<file path="config.mk">
export PLATFORM = ihp-sg13g2
export DESIGN_NAME = serial_addsub
export DESIGN_NICKNAME = d
export VERILOG_FILES = /design/src/rtl/serial_addsub.sv
export SDC_FILE = /design/constraint.sdc
export NUM_CORES = 1
export LEC_CHECK = 0
export BUFFER_PORTS_ARGS = -buffer_cell sg13g2_buf_2
export CORE_AREA = 22 22 114 135
export DETAILED_ROUTE_END_ITERATION = 8
export DIE_AREA = 0 0 136 157
export PLACE_DENSITY = 0.6
export SYNTH_ARGS = -nofsm -noshare
export SYNTH_HDL_FRONTEND = slang
export SYNTH_SLANG_ARGS = --single-unit
</file>
<file path="constraint.sdc">
create_clock -name clock -period 2.5 [get_ports clock]
set_input_delay 0.25 -clock clock [delete_from_list [all_inputs] [get_ports clock]]
set_output_delay 0.25 -clock clock [all_outputs]
set_load 0.01 [all_outputs]
</file>
<file path="src/rtl/serial_addsub.sv">
// serial_addsub: bit-serial adder/subtractor, LSB first, one bit per clock.
// Ports: clock, reset (sync, high), start, mode (0 add, 1 sub), a_in, b_in
//   in; busy, done, so, result, carry_out, borrow, overflow, magnitude out.
// Define SERIAL_ADDSUB_MAGNITUDE_EN to build the |A-B| magnitude register;
// without it the magnitude port is tied to 0.
module serial_addsub #(
   parameter int WIDTH = 8
) (
   input  logic             clock,
   input  logic             reset,
   input  logic             start,
   input  logic             mode,
   input  logic [WIDTH-1:0] a_in,
   input  logic [WIDTH-1:0] b_in,
   output logic             busy,
   output logic             done,
   output logic             so,
   output logic [WIDTH-1:0] result,
   output logic             carry_out,
   output logic             borrow,
   output logic             overflow,
   output logic [WIDTH-1:0] magnitude
);

   localparam int CW = $clog2(WIDTH);

   typedef enum logic [1:0] {
      S_IDLE,
      S_SHIFT,
      S_DONE
   } state_t;

   state_t r_state;
   state_t w_next;

   logic [CW-1:0]    r_cnt;
   logic [WIDTH-1:0] r_a;
   logic [WIDTH-1:0] r_b;
   logic [WIDTH-1:0] r_res;
   logic             r_mode;
   logic             r_carry;
   logic             r_co;
   logic             r_bw;
   logic             r_ov;

   logic w_accept;
   logic w_shift;
   logic w_bb;
   logic w_sum;
   logic w_cnext;
   logic w_last;

   // Subtract is A + ~B + 1: B is inverted bit by bit and the
   // carry register is seeded with mode.
   assign w_bb    = r_b[0] ^ r_mode;
   assign w_sum   = r_a[0] ^ w_bb ^ r_carry;
   assign w_cnext = (r_a[0] & w_bb) | (r_a[0] & r_carry) | (w_bb & r_carry);
   assign w_last  = (r_cnt == CW'(WIDTH - 1));

   always_ff @(posedge clock) begin
      if (reset) begin
         r_state <= S_IDLE;
      end else begin
         r_state <= w_next;
      end
   end

   always_comb begin
      w_next   = r_state;
      w_accept = 1'b0;
      w_shift  = 1'b0;
      busy     = 1'b0;
      done     = 1'b0;
      so       = 1'b0;
      unique case (r_state)
         S_IDLE: begin
            if (start) begin
               w_accept = 1'b1;
               w_next   = S_SHIFT;
            end
         end
         S_SHIFT: begin
            w_shift = 1'b1;
            busy    = 1'b1;
            so      = w_sum;
            if (w_last) begin
               w_next = S_DONE;
            end
         end
         S_DONE: begin
            done   = 1'b1;
            w_next = S_IDLE;
         end
         default: begin
            w_next = S_IDLE;
         end
      endcase
   end

   always_ff @(posedge clock) begin
      if (reset) begin
         r_a     <= '0;
         r_b     <= '0;
         r_res   <= '0;
         r_mode  <= 1'b0;
         r_carry <= 1'b0;
         r_cnt   <= '0;
         r_co    <= 1'b0;
         r_bw    <= 1'b0;
         r_ov    <= 1'b0;
      end else if (w_accept) begin
         r_a     <= a_in;
         r_b     <= b_in;
         r_mode  <= mode;
         r_carry <= mode;
         r_cnt   <= '0;
         r_res   <= '0;
         r_co    <= 1'b0;
         r_bw    <= 1'b0;
         r_ov    <= 1'b0;
      end else if (w_shift) begin
         r_a     <= r_a >> 1;
         r_b     <= r_b >> 1;
         r_carry <= w_cnext;
         r_cnt   <= r_cnt + 1'b1;
         r_res   <= {w_sum, r_res[WIDTH-1:1]};
         if (w_last) begin
            // r_carry here is the carry into the MSB
            r_co <= w_cnext;
            r_bw <= r_mode & ~w_cnext;
            r_ov <= r_carry ^ w_cnext;
         end
      end
   end

   assign result    = r_res;
   assign carry_out = r_co;
   assign borrow    = r_bw;
   assign overflow  = r_ov;

`ifdef SERIAL_ADDSUB_MAGNITUDE_EN
   logic [WIDTH-1:0] r_mag;
   logic [WIDTH-1:0] w_fin;

   assign w_fin = {w_sum, r_res[WIDTH-1:1]};

   always_ff @(posedge clock) begin
      if (reset) begin
         r_mag <= '0;
      end else if (w_accept) begin
         r_mag <= '0;
      end else if (w_shift && w_last) begin
         if (r_mode & ~w_cnext) begin
            r_mag <= ~w_fin + 1'b1;
         end else begin
            r_mag <= w_fin;
         end
      end
   end

   assign magnitude = r_mag;
`else
   assign magnitude = '0;
`endif

endmodule

</file>
Word-level counts from Yosys, hierarchy flattened
Cells that the tools add are included.

Flip-flop bits (word level): 34. Bits of input ports: 20. Output and inout bits: 22. Word-level logic and storage cells: 46.

Add/subtract/negate cells: 1. Eq/ne operators: 5. Muxes and demuxes: 14. Bitwise logic cells: 11. Reductions and logical operators: 5.

Operators by type and width (count): 8-bit two-way mux (4); 1-bit two-way mux (7); 1-bit AND (4); 2-bit two-way mux (2); 2-bit inequality test, second input constant (2); 2-bit case mux with 2 select lines (1); 2-bit AND reduction (2); 1-bit XOR (4); 3-bit by 1-bit adder with 3-bit output, second input constant (1); 3-bit equality test, second input constant (1); 2-bit by 1-bit equality test with 1-bit output, second input constant (1); 2-bit equality test, second input constant (1); 2-bit logical NOT (1); 1-bit bitwise OR (2); 2-bit nonzero test (1); 2-bit OR reduction (1); 1-bit NOT (1).

Depth between registers and ports, before layout
Gate-level depths: netlist of the first run.

Depth after elaboration: 6. Gate-level depth with buffers: 7. Depth with buffers taken out: 5.

Worst setup path after synthesis of the first run
Ideal clock, no wire load.

Path type: input port to flip-flop. Start: input port start. End: register r_bw, in the netlist borrow. Library setup time: 0.124 ns. Arrival time: 0.840 ns. Required time: 2.376 ns. Setup slack: 1.536 ns. Stages: 7. Buffers on the path: 3. Path through: buf_2 > nor2b_2 > nor2b_2 > or2_1 > buf_2 > buf_8 > a21oi_1.

Longest elaborated chain between the ends: 3.

Ends and longest elaborated chain: from (decl) (line 11) `input logic start,`; 1-bit two-way mux (line 77) `if (start) begin`; 1-bit two-way mux (line 75) `unique case (r_state)`; 2-bit OR reduction (no source line); to (signal assigned) (line 130) `r_bw <= r_mode & ~w_cnext;`; to (decl) (line 43) `logic r_bw;`.

Every way passes these cells. A chain may end at the register's enable or synchronous reset.

Worst setup path after layout of the first run
Start: register r_state[1]. End: output port busy.

Longest elaborated chain between the ends: 2.

Ends and longest elaborated chain: from (decl) (line 33) `state_t r_state;`; from (signal assigned) (line 64) `r_state <= w_next;`; 2-bit by 1-bit equality test with 1-bit output (line 75); 1-bit two-way mux (line 75); to (decl) (line 15) `output logic busy,`.

Every way passes these cells.

==> flow_metrics.py, run 1 <==
metrics = {
    "run_status": {
        "status": "finished, final reports clean",
    },
    "timing": {
        "relSlewSlack": 0.884,
        "fin_crit_sh": 0.534,
        "finalSetupTns_ns": 0,
        "fmax_ghz": 0.750,
        "setup_viol": 0,
        "slew_viol_final": 0,
        "worstMarginPinSlew_ns": 0.290,
        "period_needed_ns": 1.33,
        "hold_violations": 0,
        "clock-skew-final_ns": 0.00472,
        "rsz0062_at_grt": "false",
        "drv_fanout": 0,
    },
    "synth": {
        "ys_ff_latch": 34,
        "yosysWarnings": 1,
        "synthCells": 235,
        "synth_top_flop_cell": "dfrbpq_1",
        "yosys.area.top_type": "dfrbpq_1",
        "syn_area_mm2": 0.00341,
        "ys_seq_area_frac": 0.489,
        "synth_most_common_cell": "nor2_1",
        "ys_top_cells_by_area": "dfrbpq_1, nor2_1, a21oi_1",
        "synth_top_cell_area_share": 0.489,
        "syn_area_per_cell_um2": 14.5,
        "synth_common_cells": "nor2_1, dfrbpq_1, a21oi_1, nand2_1, buf_1",
        "synth_cell_types": 27,
    },
    "drt": {
        "drt_iter0_markers": 84,
        "vias_per_cell": 4.96,
        "wire_per_inst_um": 20.2,
        "ant_nets": 0,
        "firstDrtPassIters": 4,
        "vias": 1571,
        "drc": 0,
        "wl_um": 6400,
    },
    "clock_network": {
        "clockBufferDepth": 2,
        "clkLatencyLatePin_ns": 0.23,
        "cts_sinks": 34,
        "cts_resized": 0,
        "ctsHoldBuffers": 0,
        "htree_levels": 3,
        "cts_tree": "done",
        "cts_buffers": 9,
        "root_buffer": "buf_4",
        "cts_setup_buffers": 0,
        "clkTransAtPathRegs_ns": 0.04,
    },
    "place": {
        "place_congestion": 0.482,
        "portBuffers": 33,
        "dp_hpwl_um": 4990,
        "place_area_mm2": 0.00392,
    },
    "die": {
        "die_h_um": 157,
        "die_x_um": 136,
        "fp-row-count": 29,
        "well_tap_count": 0,
        "start_util": 0.339,
        "core-area_mm2": 0.0101,
        "num_io_pins": 42,
        "die_area_mm2": 0.0214,
    },
    "global_route": {
        "grt_use_total": 0.0445,
        "grt_overflow": 0,
        "antenna_found_initial": 0,
        "grt_first_pass_wirelength_um": 10100,
        "grt_max_degree": 9,
        "grt_pass1_vias": 1638,
    },
    "job": {
        "drv_cap": 0,
    },
    "final_layout": {
        "fin_area_mm2": 0.00408,
        "filler_cell_count": 692,
        "fin_nets": 333,
        "area_growth_syn_to_layout_pct": 19.8,
        "diodes": 0,
        "drive_gt1_frac": 0.142,
    },
    "setup_path": {
        "crit_fanout": 6,
        "r2r_start": "r_state[1]",
        "startpoint": "r_state[1]",
        "rrSetupSlack_ns": 1.41,
        "end_kind": "primary output",
        "criticalPathCategory": "flip-flop to primary output",
        "cp.arrival_ns": 1.08,
        "worst_setup_path_start_kind": "flip-flop",
        "required_ns": 2.25,
    },
    "min_path": {
        "hold_path_class": "input pin to flip-flop",
        "worstHoldStart": "reset",
    },
    "power": {
        "ir_drop_v": 0.00253,
        "pwr_density_cell_mw_per_mm2": 284,
        "leakage_nw": 375,
    },
}
-- stage by stage --
step	instances	hold WS [ns]	power (mW)	utilization	setup WS [ns]
after global placement	302	0.289	0.895	0.390	1.36
final	317	0.179	1.16	0.406	1.17
after global routing	317	0.161	1.21	0.406	1.05
after detailed placement	302	0.296	0.896	0.390	1.32
after floorplan	275	0.285	0.868	-	1.54
after CTS	317	0.171	1.17	0.406	1.14
-- where the power goes --
group	switching (mW)	internal [mW]
logic	0.0642	0.0448
clock network	0.133	0.139
registers	0.0133	0.766
total	0.211	0.949
-- layout by cell type, fill, tap and decap left out --
master	Yosys	final
nor2_1	60	60
dfrbpq_1	34	34
tiehi	1	34
buf_2	6	33
buf_1	18	20
a21oi_1	19	19
nand2_1	19	19
inv_1	11	17
nor2b_1	13	13
a22oi_1	10	10
buf_4	1	9
nor3_1	8	8
tielo	1	8
nor4_1	7	7
o21ai_1	6	6
xor2_1	4	4
xnor2_1	2	2
nand4_1	2	2
nor2b_2	2	2
mux2_1	2	2
a221oi_1	2	2
and4_1	2	2
nand2b_1	1	1
inv_4	1	1
or2_1	1	1
nand3_1	1	1
-- flip-flops by register name (all words and copies together), names as in the netlist --
| name | flops |
|---|---|
| borrow | 1 |
| overflow | 1 |
| r_a | 8 |
| r_b | 8 |
| r_cnt | 3 |
| carry_out | 1 |
| result | 8 |
| r_carry | 1 |
| r_mode | 1 |
| r_state | 2 |
-- worst paths after layout --
| check | to | cells past startpoint |
|---|---|---|
| setup / recovery | busy | 5 |
| hold / removal | r_b[7] | 2 |
| setup reg to reg | overflow | 5 |
| hold reg to reg | result[0] | 2 |
-- per-layer routing --
metal | vias to the layer above | GRT usage | wire, um
Metal1 | 909 | - | -
Metal2 | 645 | 0.123 | 3810
Metal3 | 17 | 0.0624 | 2520
Metal4 | 0 | 0 | 65
Metal5 | - | 0 | 0
-- final cells by class --
cell class | count | area, um^2 | area share
Timing Repair Buffer | 53 | 445 | 0.109
Inverter | 12 | 70.8 | 0.0173
Clock inverter | 6 | 32.7 | 0.00800
Sequential cell | 34 | 1670 | 0.408
Multi-Input combinational cell | 161 | 1430 | 0.351
Clock buffer | 9 | 131 | 0.0320
Tie cell | 42 | 305 | 0.0747
-- critical path: stages (launching register included) --
cell	delay, ns
dfrbpq_1	0.19
nand2b_1	0.19
inv_4	0.07
buf_1	0.13
buf_1	0.16
buf_2	0.12
-- cell families after synthesis --
group / synth area share
compound gates: 0.107
xor+xnor: 0.0256
buf+inv: 0.0863
flops: 0.489
mux: 0.0107
other cells: 0.00426
simple gates: 0.277
Note: power is estimated with default switching activity, not from simulation.
==> inputs of run 2 (changes only) <==
ABC_AREA = 1   (was default)
CORE_AREA = 22 22 106 126   (was 22 22 114 135)
DIE_AREA = 0 0 128 148   (was 0 0 136 157)
PLACE_DENSITY = 0.62   (was 0.6)
clock period = 1.31 ns   (was 2.5 ns; I/O delays follow)
==> run 2 against run 1 <==
  * Non-clock buffer count shrank 7
  * Utilization rose by 1.6 points
  * Synthesized cell count decreased by 24%
  * Register-to-register slack worse by 1.2 ns
  * Largest cell class unchanged
  * Setup slack worse by 1.0 ns
  * Largest power group unchanged
==> flow_metrics.py, run 2 <==
metrics = {
    "setup_path": {
        "crit_fanout": 6,
        "r2r_start": "r_state[0]",
        "cp-endpoint": "so",
        "timing.rr.end": "r_a[4]",
        "rrSetupSlack_ns": 0.20,
        "cp.arrival_ns": 1.03,
        "required_ns": 1.18,
        "criticalPathCategory": "flip-flop to primary output",
        "end_kind": "primary output",
        "worst_setup_path_start_kind": "flip-flop",
        "slowest_stage": "dfrbpq_1",
        "max_stage_delay_ns": 0.20,
        "path_cells": "nor2b_1 -> buf_2 -> nand3_1 -> inv_1 -> buf_2",
        "cpMostUsedCell": "buf_2",
        "startpoint": "r_state[0]",
        "r2r_cells": 5,
    },
    "timing": {
        "slew_viol_final": 0,
        "relSlewSlack": 0.931,
        "period_needed_ns": 1.16,
        "fin_crit_sh": 0.886,
        "fmax_ghz": 0.862,
        "clock-skew-final_ns": 0.00580,
        "drv_fanout": 0,
        "finalSetupTns_ns": 0,
        "rsz0062_at_grt": "false",
        "hold_violations": 0,
        "worstMarginPinSlew_ns": 0.173,
        "setup_viol": 0,
    },
    "clock_network": {
        "cts_sinks": 34,
        "cts_tree": "done",
        "clkTransAtPathRegs_ns": 0.04,
        "root_buffer": "buf_4",
        "clkLatencyLatePin_ns": 0.23,
        "htree_levels": 3,
        "cts_buffers": 9,
        "clockBufferDepth": 2,
    },
    "synth": {
        "synth_top_flop_cell": "dfrbpq_1",
        "syn_area_per_cell_um2": 16.0,
        "synth_cell_types": 19,
        "ys_seq_area_frac": 0.580,
        "ys_top_cells_by_area": "dfrbpq_1, nand2_1, a21oi_1",
        "yosysWarnings": 1,
        "yosys.area.top_type": "dfrbpq_1",
        "synth_common_cells": "nand2_1, dfrbpq_1, a21oi_1",
        "syn_area_mm2": 0.00287,
        "ys_ff_latch": 34,
        "synth_most_common_cell": "nand2_1",
        "synthCells": 179,
        "synth_top_cell_area_share": 0.580,
    },
    "min_path": {
        "hold_depth": 2,
        "hold_path_class": "input pin to flip-flop",
        "worstHoldStart": "reset",
    },
    "final_layout": {
        "drive_gt1_frac": 0.178,
        "fin_area_mm2": 0.00360,
        "filler_cell_count": 570,
        "diodes": 0,
        "fin_nets": 280,
        "final_cell_mix": "nand2_1, buf_2, dfrbpq_1, tiehi, a21oi_1",
        "area_growth_syn_to_layout_pct": 25.2,
        "final_common_cell": "nand2_1",
        "finish.utilization": 0.422,
    },
    "drt": {
        "drt_iter0_markers": 52,
        "firstDrtPassIters": 4,
        "wire_per_inst_um": 20.7,
        "wl_um": 5460,
        "vias_per_cell": 4.91,
        "drc": 0,
        "metal2Wirelength_um": 2950,
        "wl_metal3_um": 2500,
        "ant_nets": 0,
        "wl_metal4_um": 12,
        "vias": 1297,
    },
    "place": {
        "place_area_mm2": 0.00343,
        "dp_hpwl_um": 4270,
        "place_congestion": 0.510,
        "portBuffers": 33,
    },
    "job": {
        "drv_cap": 0,
    },
    "power": {
        "leakage_nw": 312,
        "ir_drop_v": 0.00449,
        "pwr_density_cell_mw_per_mm2": 596,
    },
    "die": {
        "die_area_mm2": 0.0189,
        "start_util": 0.337,
        "well_tap_count": 0,
        "core-area_mm2": 0.00852,
        "num_io_pins": 42,
        "fp-row-count": 27,
        "die_x_um": 128,
        "die_h_um": 148,
    },
    "global_route": {
        "grt_max_degree": 9,
        "grt_overflow": 0,
        "grt_use_total": 0.0429,
        "grt_first_pass_wirelength_um": 8650,
        "antenna_found_initial": 0,
        "grt_pass1_vias": 1461,
    },
    "run_status": {
        "status": "finished, final reports clean",
    },
}
-- run 2: worst min-delay path by stage --
stage,endpoint
2_1_floorplan,r_mode
3_3_place_gp,r_a[7]
3_5_place_dp,result[0]
4_1_cts,r_a[7]
5_1_grt,r_a[7]
6_report,r_a[7]
-- run 2: layer usage --
metal | track usage | part of all wire | vias up
Metal5 | 0 | 0 | -
Metal4 | 0 | 0.0022 | 0
Metal3 | 0.0723 | 0.46 | 4
Metal2 | 0.102 | 0.54 | 548
Metal1 | - | - | 745
-- run 2: cell type report --
cell class / instances / area, um^2 / area share
sequential: 34 / 1670 / 0.463
multi-input combinational: 115 / 1000 / 0.278
timing repair buffer: 46 / 397 / 0.110
tie: 42 / 305 / 0.0848
clock buffer: 9 / 131 / 0.0363
inverter: 12 / 65.3 / 0.0182
clock inverter: 6 / 32.7 / 0.00908
-- run 2: kinds of logic after synthesis --
| kind of cell | Yosys count | synth area share |
|---|---|---|
| AOI/OAI and AO/OA | 44 | 0.152 |
| buffers and inverters | 28 | 0.0670 |
| DFF | 34 | 0.580 |
| other | 2 | 0.00505 |
| and+or+nand+nor | 71 | 0.196 |
-- run 2: power by group --
| part | switching, mW | total [mW] | internal [mW] |
|---|---|---|---|
| Sequential | 0.0162 | 1.47 | 1.45 |
| Combinational | 0.100 | 0.156 | 0.0560 |
| Clock | 0.252 | 0.518 | 0.265 |
| Total | 0.369 | 2.14 | 1.78 |
-- run 2: worst max-delay path, delay by kind of cell (launching register included) --
family	cells	cell delay, ns
flops	1	0.20
buf+inv	3	0.29
simple gates	2	0.30
-- run 2: repair_timing --
item / CTS / global route
hold buffers: 0 / 0
endpoints found under the hold margin: 0 / 0
endpoints found under the setup margin: 0 / 2
setup buffers: 0 / 0
gates resized for setup: 0 / 2
-- run 2: stage by stage --
stage | power, mW | hold WS (ns) | setup WS [ns] | std cells
2_1_floorplan | 1.59 | 0.240 | 0.421 | 219
3_3_place_gp | 1.64 | 0.283 | 0.246 | 249
3_5_place_dp | 1.64 | 0.292 | 0.227 | 249
4_1_cts | 2.16 | 0.0539 | 0.0399 | 264
5_1_grt | 2.23 | 0.0482 | 0.0220 | 264
6_report | 2.14 | 0.0659 | 0.150 | 264
==> inputs of run 3 (changes only) <==
GPL_TIMING_DRIVEN = 0   (was default)
==> run 3 against run 2 <==
  * Setup slack lost 0.038 ns
  * Sequential power is essentially flat
  * First-iteration DRC count shrank 12%
  * Final area grew 3.8%
  * Global-route usage grew 0.39 points
  * Largest cell class unchanged
  * Hold slack gained 0.018 ns
  * Clock-buffer cell count is the same
  * Register-to-register slack lost 0.07 ns
==> flow_metrics.py, run 3 (synthesis gave the netlist of run 2 again) <==
metrics = {
    "clock_network": {
        "clockBufferDepth": 2,
        "root_buffer": "buf_4",
        "htree_levels": 3,
        "cts_tree": "done",
        "cts_buffers": 9,
        "cts_sinks": 34,
        "clkTransAtPathRegs_ns": 0.04,
        "clkLatencyLatePin_ns": 0.22,
    },
    "min_path": {
        "holdPathEnd": "r_b[1]",
        "hold_depth": 3,
        "worstHoldStart": "b_in[1]",
        "hold_path_class": "input pin to flip-flop",
    },
    "global_route": {
        "globalRoutemetal4Util": 0,
        "metal2_usage": 0.120,
        "antenna_found_initial": 0,
        "grt_pass1_vias": 1494,
        "grt_max_degree": 9,
        "grt_overflow": 0,
        "grt-busiest-layer": "Metal2",
        "grt_use_total": 0.0468,
        "grtUsagemetal3": 0.0725,
        "grt_first_pass_wirelength_um": 9350,
    },
    "place": {
        "portBuffers": 33,
        "dp_hpwl_um": 4660,
        "place_congestion": 0.509,
        "dpl.cell_count": 262,
        "place_area_mm2": 0.00353,
        "pre_cts_slack_ns": -0.0660,
    },
    "setup_path": {
        "timing.rr.end": "r_b[0]",
        "crit_fanout": 8,
        "r2r_start": "r_state[0]",
        "max_stage_delay_ns": 0.21,
        "rrSetupSlack_ns": 0.13,
        "criticalPathCategory": "flip-flop to primary output",
        "required_ns": 1.18,
        "worst_setup_path_start_kind": "flip-flop",
        "path_cells": "nor2b_2 -> buf_2 -> buf_2 -> nand3_1 -> inv_1 -> buf_2",
        "cpMostUsedCell": "buf_2",
        "end_kind": "primary output",
        "cp.arrival_ns": 1.07,
        "slowest_stage": "dfrbpq_1",
        "r2r_cells": 7,
    },
    "timing": {
        "setup_viol": 0,
        "fin_crit_sh": 0.915,
        "slew_viol_final": 0,
        "finalSetupTns_ns": 0,
        "drv_fanout": 0,
        "rsz0062_at_grt": "false",
        "hold-worst-slack_ns": 0.0840,
        "relSlewSlack": 0.926,
        "fmax_ghz": 0.835,
        "hold_violations": 0,
        "worstMarginPinSlew_ns": 0.186,
        "finalWorstSetupSlack_ns": 0.112,
        "clock-skew-final_ns": 0.00373,
        "period_needed_ns": 1.20,
    },
    "power": {
        "p_sw_mw": 0.388,
        "p_clk_frac": 0.241,
        "combinationalPowerShare": 0.083,
        "pwr_density_cell_mw_per_mm2": 584,
        "leakage_nw": 305,
        "switching_share": 0.178,
        "intPower_mw": 1.79,
        "ir_drop_v": 0.00762,
        "total_power_mw": 2.18,
        "power_frac_seq": 0.675,
    },
    "die": {
        "num_io_pins": 42,
        "core-area_mm2": 0.00852,
        "start_util": 0.337,
        "die_area_mm2": 0.0189,
        "fp-row-count": 27,
        "die_x_um": 128,
        "well_tap_count": 0,
        "die_h_um": 148,
    },
    "job": {
        "drv_cap": 0,
    },
    "drt": {
        "vias": 1344,
        "drt_iter0_markers": 46,
        "ant_nets": 0,
        "vias_per_cell": 4.82,
        "wire_per_inst_um": 21.3,
        "wl_um": 5930,
        "firstDrtPassIters": 4,
        "drc": 0,
    },
    "final_layout": {
        "final_cell_mix": "nand2_1, buf_2, dfrbpq_1, tiehi, a21oi_1",
        "stdcell_count": 279,
        "fin_nets": 295,
        "diodes": 0,
        "finish.utilization": 0.438,
        "final_common_cell": "nand2_1",
        "fin_area_mm2": 0.00373,
        "filler_cell_count": 564,
        "drive_gt1_frac": 0.197,
        "area_growth_syn_to_layout_pct": 29.9,
    },
    "run_status": {
        "status": "finished, final reports clean",
    },
}
run 3: cell count changes in the layout (fill, tap and decap cells not counted), sizes merged:
cell  delta
buf     +15
run 3: critical path, delay by kind of cell, from the launching register on:
| kind | cells | cell delay (ns) |
|---|---|---|
| buffers and inverters | 4 | 0.38 |
| AND/OR/NAND/NOR | 2 | 0.25 |
| flip-flops | 1 | 0.21 |
run 3: per-layer routing:
metal   part of all wire  vias up  wire (um)
Metal5                 0        -          0
Metal4             0.012        0         74
Metal3              0.43       17       2570
Metal2              0.55      555       3280
Metal1                 -      772          -
run 3: worst max path at each step:
stage                     startpoint       end  depth (start not counted)
after floorplan           r_state[0]    r_b[1]                          5
after CTS                 r_state[0]    r_b[0]                          7
after detailed placement  r_state[0]    r_b[1]                          8
after global routing      r_state[0]        so                          6
final                     r_state[0]        so                          6
after global placement         start  overflow                          7
run 3: layout make-up:
| type | count | area [um^2] | share of cell area |
|---|---|---|---|
| tie | 42 | 305 | 0.0817 |
| buffer | 16 | 127 | 0.0340 |
| clock inverter | 6 | 32.7 | 0.00875 |
| sequential | 34 | 1670 | 0.446 |
| inverter | 12 | 65.3 | 0.0175 |
| clock buffer | 9 | 131 | 0.0350 |
| multi-input combinational | 115 | 1000 | 0.269 |
| timing repair buffer | 45 | 403 | 0.108 |
run 3: what timing repair did:
| action | CTS | global route |
|---|---|---|
| cloned | 0 | 0 |
| setup buffers | 0 | 2 |
| gates resized for setup | 3 | 5 |
| endpoints found under the hold margin | 0 | 0 |
| hold buffers | 0 | 0 |
| setup endpoints to repair | 17 | 24 |
| pin swaps | 1 | 3 |
run 3: power by group through the flow:
stage	Sequential (mW)	Clock, mW	Combinational, mW
2_1_floorplan	1.48	0	0.107
3_3_place_gp	1.49	0	0.156
3_5_place_dp	1.49	0	0.171
4_1_cts	1.47	0.547	0.173
5_1_grt	1.47	0.592	0.205
6_report	1.47	0.526	0.181
